### src/rtl/lmsm_sequencer.sv
// rtl/lmsm_sequencer.sv - LM/SM register-list sequencer; optional base writeback under LMSM_WRITEBACK_EN
module lmsm_sequencer #(
  parameter int AW = 16
) (
  input  logic          clk_i,
  input  logic          reset_ni,
  input  logic          start_i,
  input  logic          is_load_i,
  input  logic [7:0]    imm8_i,
  input  logic [AW-1:0] base_addr_i,
  input  logic          mem_ack_i,
  output logic          mem_req_o,
  output logic          mem_we_o,
  output logic [AW-1:0] mem_addr_o,
  output logic [2:0]    reg_idx_o,
  output logic          rf_we_o,
  output logic          busy_o,
`ifdef LMSM_WRITEBACK_EN
  output logic [AW-1:0] wb_addr_o,
  output logic          wb_we_o,
`endif
  output logic          done_o
);

  typedef enum logic [1:0] {
    IDLE = 2'd0,
    XFER = 2'd1,
    DONE = 2'd2
  } state_e;

  state_e        state_q, state_d;
  logic [7:0]    mask_q, mask_d;
  logic [AW-1:0] addr_q, addr_d;
  logic          is_load_q, is_load_d;
  logic [2:0]    idx;

  // Lowest set bit of the remaining list selects the register being served.
  always_comb begin
    idx = 3'd0;
    for (int i = 7; i >= 0; i--) begin
      if (mask_q[i]) idx = i[2:0];
    end
  end

  // Next-state logic: latch the request in IDLE, retire one list bit per ack in XFER.
  always_comb begin
    state_d   = state_q;
    mask_d    = mask_q;
    addr_d    = addr_q;
    is_load_d = is_load_q;
    unique case (state_q)
      IDLE: begin
        if (start_i) begin
          // Address is latched even for an empty list so writeback returns the base.
          mask_d    = imm8_i;
          addr_d    = base_addr_i;
          is_load_d = is_load_i;
          state_d   = (imm8_i != 8'd0) ? XFER : DONE;
        end
      end
      XFER: begin
        if (mem_ack_i) begin
          // Bits below idx are already zero, so clearing the lowest set bit
          // clears bits 0..idx inclusive.
          mask_d = mask_q & (mask_q - 8'd1);
          addr_d = addr_q + AW'(1);
          if (mask_d == 8'd0) state_d = DONE;
        end
      end
      DONE:    state_d = IDLE;
      default: state_d = IDLE;
    endcase
  end

  // State and datapath registers; reset abandons any sequence in flight.
  always_ff @(posedge clk_i or negedge reset_ni) begin
    if (!reset_ni) begin
      state_q   <= IDLE;
      mask_q    <= 8'd0;
      addr_q    <= '0;
      is_load_q <= 1'b0;
    end else begin
      state_q   <= state_d;
      mask_q    <= mask_d;
      addr_q    <= addr_d;
      is_load_q <= is_load_d;
    end
  end

  // Outputs decoded from state; address and index are only driven during a transfer.
  always_comb begin
    mem_req_o  = (state_q == XFER);
    mem_we_o   = mem_req_o & ~is_load_q;
    mem_addr_o = mem_req_o ? addr_q : '0;
    reg_idx_o  = mem_req_o ? idx : 3'd0;
    rf_we_o    = mem_ack_i & mem_req_o & is_load_q;
    busy_o     = (state_q == XFER) || (state_q == DONE);
    done_o     = (state_q == DONE);
`ifdef LMSM_WRITEBACK_EN
    wb_we_o    = done_o;
    wb_addr_o  = done_o ? addr_q : '0;
`endif
  end

endmodule

### config.mk
export PLATFORM = ihp-sg13g2
export DESIGN_NAME = lmsm_sequencer
export DESIGN_NICKNAME = d
export VERILOG_FILES = /design/src/rtl/lmsm_sequencer.sv
export SDC_FILE = /design/constraint.sdc
export NUM_CORES = 1
export LEC_CHECK = 0
export BUFFER_PORTS_ARGS = -buffer_cell sg13g2_buf_2
export CORE_ASPECT_RATIO = 0.75
export CORE_UTILIZATION = 58
export CTS_CLUSTER_DIAMETER = 100
export CTS_CLUSTER_SIZE = 6
export DETAILED_ROUTE_END_ITERATION = 12
export PLACE_DENSITY = 0.95
export SYNTH_ARGS = -nofsm -noshare
export SYNTH_HDL_FRONTEND = slang
export SYNTH_SLANG_ARGS = --single-unit
### constraint.sdc
create_clock -name clk_i -period 1.6 [get_ports clk_i]
set_input_delay 0.32 -clock clk_i [delete_from_list [all_inputs] [get_ports clk_i]]
set_output_delay 0.32 -clock clk_i [all_outputs]
set_load 0.01 [all_outputs]
## After elaboration in Yosys (flattened, before gate mapping)

Cells that the tools add are included.

| operators by class | value |
|---|---|
| shift operators | 0 |
| mux-type cells | 21 |
| divide/modulo/power cells | 0 |
| multiply operators | 0 |
| magnitude comparators | 0 |
| reduce and logical (&&, ||, !) cells | 8 |
| bitwise logic cells | 5 |
| add/sub/neg operators | 2 |
| equality and inequality tests | 5 |

Operators by type and width:

| cell | count |
|---|---|
| 2-to-1 mux 16 bit | 3 |
| one-hot mux 16 bit (2 select lines) | 1 |
| 2-to-1 mux 3 bit | 9 |
| adder 16 x 1 -> 16 bit, second input constant | 1 |
| 2-to-1 mux 8 bit | 2 |
| one-hot mux 8 bit (2 select lines) | 1 |
| AND 8 bit | 1 |
| logical NOT 8 bit | 1 |
| 2-to-1 mux 2 bit | 4 |
| nonzero test 8 bit | 1 |
| subtractor 8 x 1 -> 8 bit, second input constant | 1 |
| AND reduction 3 bit | 2 |
| inequality test 2 bit, second input constant | 2 |
| one-hot mux 2 bit (2 select lines) | 1 |
| AND 1 bit | 3 |
| equality test 2 x 1 -> 1 bit, second input constant | 1 |
| equality test 2 bit, second input constant | 1 |
| logical NOT 2 bit | 1 |
| inequality test 2 x 1 -> 1 bit, second input constant | 1 |
| AND reduction 2 bit | 1 |
| nonzero test 2 bit | 1 |
| logical OR 1 bit | 1 |
| inverter 1 bit | 1 |

| word-level totals | value |
|---|---|
| ROM bits | 0 |
| memories kept | 0 |
| latch bits | 0 |
| word-level logic and storage cells | 45 |
| memory bits (writable) | 0 |
| flip-flop bits (word level) | 27 |
| input port bits | 29 |

## Longest topological paths before layout

Gate-level depths: netlist of the first run.

| logic depth | value |
|---|---|
| depth after elaboration | 9 |
| gate-level depth with buffers | 7 |
| depth with buffers taken out | 6 |

## Worst setup path after synthesis of the first run

Ideal clock, no wire load.

| timing path | value |
|---|---|
| kind | reg-to-output |
| start point | reg state_q[0] |
| end point | out rf_we_o |
| cell stages (with the launch flop) | 6 |
| setup slack | 0.458 ns |
| required time | 1.280 ns |
| path buffers | 2 |
| data arrival time | 0.822 ns |
| cell sequence | dfrbpq_1 > nand2b_1 > inv_2 > buf_2 > buf_1 > and3_1 |

| between the ends | value |
|---|---|
| word-level cells in the longest chain between the ends | 3 |

Ends and longest elaborated chain:

| item | RTL line | text |
|---|---|---|
| start: declaration | 31 | `state_e state_q, state_d;` |
| start signal: assignment | 83 | `state_q <= state_d;` |
| equality test 2 x 1 -> 1 bit | 92 | `mem_req_o = (state_q == XFER);` |
| named net mem_req_o | 12 | `output logic mem_req_o,` |
| AND 1 bit (2 in series) | 96 | `rf_we_o = mem_ack_i & mem_req_o & is_load_q;` |
| end: declaration | 16 | `output logic rf_we_o,` |

The timed path passes the listed nets, and every way through them passes these cells.

## Worst setup path in the final report of the first run

| timing path | value |
|---|---|
| start point | reg state_q[0] |
| end point | out mem_addr_o[12] |

| between the ends | value |
|---|---|
| word-level cells in the longest chain between the ends | 2 |

Ends and longest elaborated chain:

| item | RTL line | text |
|---|---|---|
| equality test 2 x 1 -> 1 bit | 92 |  |
| 2-to-1 mux 16 bit | 94 | `mem_addr_o = mem_req_o ? addr_q : '0;` |
| end: declaration | 14 | `output logic [AW-1:0] mem_addr_o,` |

No other way between the ends.

==> results of run 1 <==
## registers in the layout, summed over array words and instances (netlist names)
signal,count
addr_q,16
mask_q,8
state_q,2
is_load_q,1
## synth_stat cells, drive strengths merged
cell / instances
or4: 3
nand2b: 3
or2: 1
a21oi: 14
nand3b: 1
nand4: 6
and2: 19
nor2: 20
a22oi: 13
dfrbpq: 27
o21ai: 32
buf: 13
nor2b: 2
and4: 1
and3: 8
nand2: 19
mux2: 3
nand3: 6
a221oi: 1
nor3: 8
a21o: 4
nor4: 4
inv: 19
## logic make-up after synthesis
family | after synthesis | share of synthesized area [%]
buf+inv | 32 | 7.91
simple gates | 101 | 29.4
mux | 3 | 1.71
compound gates | 64 | 19.6
flops | 27 | 41.5
## critical path, cell delays in order (launching register included)
cell      delay, ns
dfrbpq_1       0.23
nand2b_1       0.19
inv_2          0.06
buf_1          0.14
buf_1          0.14
and2_1         0.11
buf_2          0.08
## final timing paths
check,start,to,slack (ns),depth (start not counted)
max,state_q[0]$_DFFE_PN0P_,mem_addr_o[12],0.13,6
min,imm8_i[7],mask_q[7]$_DFFE_PN0P_,0.30,3
max reg2reg,addr_q[0]$_DFFE_PN0P_,addr_q[13]$_DFFE_PN0P_,0.37,5
min reg2reg,addr_q[10]$_DFFE_PN0P_,addr_q[10]$_DFFE_PN0P_,0.31,2
max in group asynchronous,reset_ni,addr_q[1]$_DFFE_PN0P_,0.96,2
min in group asynchronous,reset_ni,addr_q[5]$_DFFE_PN0P_,0.34,1
## layer usage
metal   GRT usage [%]  share of wire, %
Metal5              0              0.28
Metal4          0.162               5.4
Metal3           14.0                47
Metal2           19.9                47
## cell type report
type	count	share of cell area [%]
repair buffers	74	16.8
clock inverters	1	0.145
inverters	19	2.80
multi-input cells	168	43.0
flip-flops and latches	27	35.3
clock buffers	5	1.93
## power groups by stage
stage	clock network, mW	logic [mW]	registers (mW)
after floorplan	0	1.07	1.51
after global placement	0	1.47	1.56
after detailed placement	0	1.52	1.57
after CTS	0.262	1.53	1.57
after global routing	0.286	1.71	1.61
final	0.260	1.53	1.57
## metrics by stage
stage               hold WS [ns]  setup WS [ns]
finish                     0.297          0.129
global route               0.296         0.0174
CTS                        0.290          0.127
detailed placement         0.298          0.356
global placement           0.285          0.369
floorplan                  0.269          0.458
==> flow_summary.toml, run 1 <==
[timing]
tightestPinTransition_ns = 0.239
period_minus_slack_ns = 1.47
fanout_violations = 0
drv_slew = 0
relSlewSlack_pct = 90.5
min_period_over_period_pct = 91.9
maxClockFrequency_ghz = 0.680
tns_ns = 0
rsz0062_at_grt = "false"
skew_ns = 0.00240
setup_viol = 0
final-hold-violation-count = 0

[floorplanning]
coreArea_um2 = 5140
nWellTaps = 0
start_util_pct = 62.1
dieArea_um2 = 12000
io_pins = 53
rows = 16
fp.dieH_um = 99.2
die_w_um = 121

[layout]
final_cell_mix = "buf_2 (52), o21ai_1 (32), dfrbpq_1 (27)"
syn2layout_area_growth_pct = 17.6
fillers = 258
fin_area_um2 = 3750
regArea_um2 = 1320
multiInputGateArea_um2 = 1610
diodes = 0
nets = 324
fin_cells = 294
final_util_pct = 73.0
final_common_cell = "buf_2"
layout-drive-gt1-share_pct = 21.8

[placed_design]
gp_congestion = 0.506
dpl.cell_count = 288
place_area_um2 = 3670
io_buffer_count = 52
hpwl_um = 5620

[route]
wl_metal3_um = 3360
drtIter0Drc = 110
ant_nets = 0
routed_wl_um = 7090
drt-metal2-wl_um = 3330
vias = 1868
drc_errors = 0
firstDrtPassIters = 4
avgViaCountPerCell = 6.35
wl_per_cell_um = 24.1
dr_wl_metal4_um = 382

[logic_synthesis]
synth_seq_area_share_pct = 41.5
ys_top_cells_by_area = "dfrbpq_1 (41%), o21ai_1 (9.1%), and2_1 (5.4%), a22oi_1 (4.4%), nor2_1 (4.3%)"
syn_inst = 227
synth_top_area_cell = "dfrbpq_1"
synth_area_per_cell_um2 = 14.1
syn_area_um2 = 3190
ys.warnings.count = 1
synth_seq_cells = 27
syn-num-nets = 256
synth.distinct_cells = 31
synth_top_area_share_pct = 41.5

[critical_path]
cp.arrival_ns = 1.15
cp_max_fo = 7
critPathCaptureType = "primary output"
worstSetupStartpointType = "flop"
cp.required_ns = 1.28
criticalPathCategory = "reg -> out"

[clock_network]
clock_latency_ns = 0.20
ctsLongestPathBuffers = 2
cts_buffers = 5
postCtsSetupRepairBufs = 0
cts_hold_buf = 0
ctsResizeCount = 0
cts_tree = "built"
numClockSinks = 27
cts.clk_slew.worst_paths_ns = 0.05
cts_max_level = 2
cts-root-buf = "buf_4"

[power_and_ir_drop]
p_sw_mw = 1.23
cell_internal_pwr_mw = 2.13
p_comb_share_pct = 45.5
p_leak_nw = 106
p_per_area_nw_per_um2 = 894
ir_worst_vdd_v = 0.00923
swShare_pct = 36.7
power_frac_clock_pct = 7.7
seqPwrFrac_pct = 46.8
finalPower_mw = 3.36

[global_route]
antenna_found_initial = 0
overflow = 0
grt_first_pass_wirelength_um = 11300
grt.total_usage_pct = 8.32
grt_max_degree = 9
grt_pass1_vias = 1846

[run_status]
status = "completed"

[flow_run]
drv_cap = 0

[worst_hold_path]
hp-class = "in -> reg"
(Power assumes the default switching activity.)
==> run 2, diff against run 1 <==
--- a/config.mk
+++ b/config.mk
@@ -11,6 +11,7 @@
 export CTS_CLUSTER_DIAMETER = 100
 export CTS_CLUSTER_SIZE = 6
 export DETAILED_ROUTE_END_ITERATION = 12
+export MAX_ROUTING_LAYER = Metal4
 export PLACE_DENSITY = 0.95
 export SYNTH_ARGS = -nofsm -noshare
 export SYNTH_HDL_FRONTEND = slang
==> run 2 against run 1 <==
  * First-iteration DRC count up 15%
  * Utilization unchanged
  * Via count up 0.43%
  * Non-clock buffer count unchanged
  * Sequential power about the same
  * Largest power group unchanged
  * Clock power about the same
  * Clock skew about the same
  * Count of clock-buffer cells in the layout unchanged
  * Sequential share of layout area unchanged
  * Cell count unchanged
  * Routed wire length up 0.54%
  * Critical path type unchanged
==> flow_summary.toml, run 2 (synthesis results as in run 1) <==
[run_status]
status = "completed"

[timing]
period_minus_slack_ns = 1.48
setup_viol = 0
drv_slew = 0
final-hold-violation-count = 0
rsz0062_at_grt = "false"
fanout_violations = 0
min_period_over_period_pct = 92.3
tns_ns = 0
maxClockFrequency_ghz = 0.677
tightestPinTransition_ns = 0.238
relSlewSlack_pct = 90.5
skew_ns = 0.00233

[global_route]
antenna_found_initial = 0
grt_pass1_vias = 1868
overflow = 0
grt.total_usage_pct = 11.6
grt_max_degree = 9
grt_first_pass_wirelength_um = 11300

[route]
drc_errors = 0
vias = 1876
drtIter0Drc = 126
ant_nets = 0
wl_metal3_um = 3390
dr_wl_metal4_um = 348
drt-metal2-wl_um = 3400
wl_per_cell_um = 24.3
firstDrtPassIters = 4
avgViaCountPerCell = 6.38
routed_wl_um = 7130

[clock_network]
numClockSinks = 27
clock_latency_ns = 0.20
ctsLongestPathBuffers = 2
cts_tree = "built"
cts-root-buf = "buf_4"
cts_hold_buf = 0
postCtsSetupRepairBufs = 0
cts.clk_slew.worst_paths_ns = 0.05
ctsResizeCount = 0
cts_max_level = 2
cts_buffers = 5

[layout]
final_common_cell = "buf_2"
diodes = 0
multiInputGateArea_um2 = 1610
largest_reg_flops = 16
fillers = 258
regMostFlops = "addr_q"
layout-drive-gt1-share_pct = 21.8
layout_top_registers = "addr_q: 16 flops, mask_q: 8 flops, state_q: 2 flops"
syn2layout_area_growth_pct = 17.6
final_cell_mix = "buf_2 (52), o21ai_1 (32), dfrbpq_1 (27)"
nets = 324
regArea_um2 = 1320

[floorplanning]
rows = 16
nWellTaps = 0
io_pins = 53
die_w_um = 121
fp.dieH_um = 99.2
start_util_pct = 62.1
coreArea_um2 = 5140
dieArea_um2 = 12000

[power_and_ir_drop]
p_per_area_nw_per_um2 = 897
ir_worst_vdd_v = 0.00924
finalPower_mw = 3.37
p_leak_nw = 106

[critical_path]
critPathCaptureType = "primary output"
critical_path.slowest_cell = "dfrbpq_1"
cp.required_ns = 1.28
slowest_delay_ns = 0.23
cp_max_fo = 7
worstSetupStartpointType = "flop"
cp_cell_sequence = "nand2b_1 > inv_2 > buf_1 > buf_1 > and2_1 > buf_2"
criticalPathCategory = "reg -> out"
worst_r2r_path_depth = 5
cp.arrival_ns = 1.16
crit_path_frequent_cell = "buf_1"

[flow_run]
drv_cap = 0

[worst_hold_path]
min_path_cells = 3
hp-class = "in -> reg"

[placed_design]
gp_congestion = 0.629
io_buffer_count = 52
hpwl_um = 5620
[run 2: cell counts in the layout (fill, tap and decap cells not counted)]
Identical to the previous run, type by type.
[run 2: layout make-up]
type | count | share of cell area, %
multi-input combinational | 168 | 43.0
sequential | 27 | 35.3
timing repair buffer | 74 | 16.8
inverter | 19 | 2.80
clock buffer | 5 | 1.93
clock inverter | 1 | 0.145
[run 2: critical path, delay by kind of cell (launching register included)]
family / cells / cell delay, ns
and+or+nand+nor: 2 / 0.30
DFF: 1 / 0.23
buffers and inverters: 4 / 0.42
[run 2: metal layers]
layer,GRT usage (%),vias up,share of wire (%)
Metal4,0.162,0,4.9
Metal5,-,-,0
Metal2,19.8,844,48
Metal1,-,948,-
Metal3,14.0,84,47
[run 2: metrics by stage]
stage / utilization, % / worst slack, ns / area [um^2] / hold slack [ns] / instances
5_1_grt: 73.0 / 0.0174 / 3750 / 0.297 / 294
2_1_floorplan: - / 0.458 / 3190 / 0.269 / 227
3_5_place_dp: 71.5 / 0.356 / 3670 / 0.298 / 288
4_1_cts: 73.0 / 0.127 / 3750 / 0.290 / 294
3_3_place_gp: 71.5 / 0.369 / 3670 / 0.285 / 288
6_report: 73.0 / 0.124 / 3750 / 0.296 / 294
[run 2: path summary, 6_finish.rpt]
path | start | slack, ns | endpoint
worst min register to register | addr_q[10]$_DFFE_PN0P_ | 0.31 | addr_q[10]$_DFFE_PN0P_
worst max-delay path | state_q[0]$_DFFE_PN0P_ | 0.12 | mem_addr_o[12]
max in group asynchronous | reset_ni | 0.96 | addr_q[2]$_DFFE_PN0P_
worst max register to register | addr_q[0]$_DFFE_PN0P_ | 0.37 | addr_q[13]$_DFFE_PN0P_
worst min-delay path | imm8_i[7] | 0.30 | mask_q[7]$_DFFE_PN0P_
min in group asynchronous | reset_ni | 0.34 | addr_q[4]$_DFFE_PN0P_
[run 2: power by group]
| group | switching, mW | total, mW | internal (mW) |
|---|---|---|---|
| clock network | 0.145 | 0.262 | 0.118 |
| logic | 0.883 | 1.53 | 0.650 |
| registers | 0.212 | 1.57 | 1.36 |
| total | 1.24 | 3.37 | 2.13 |
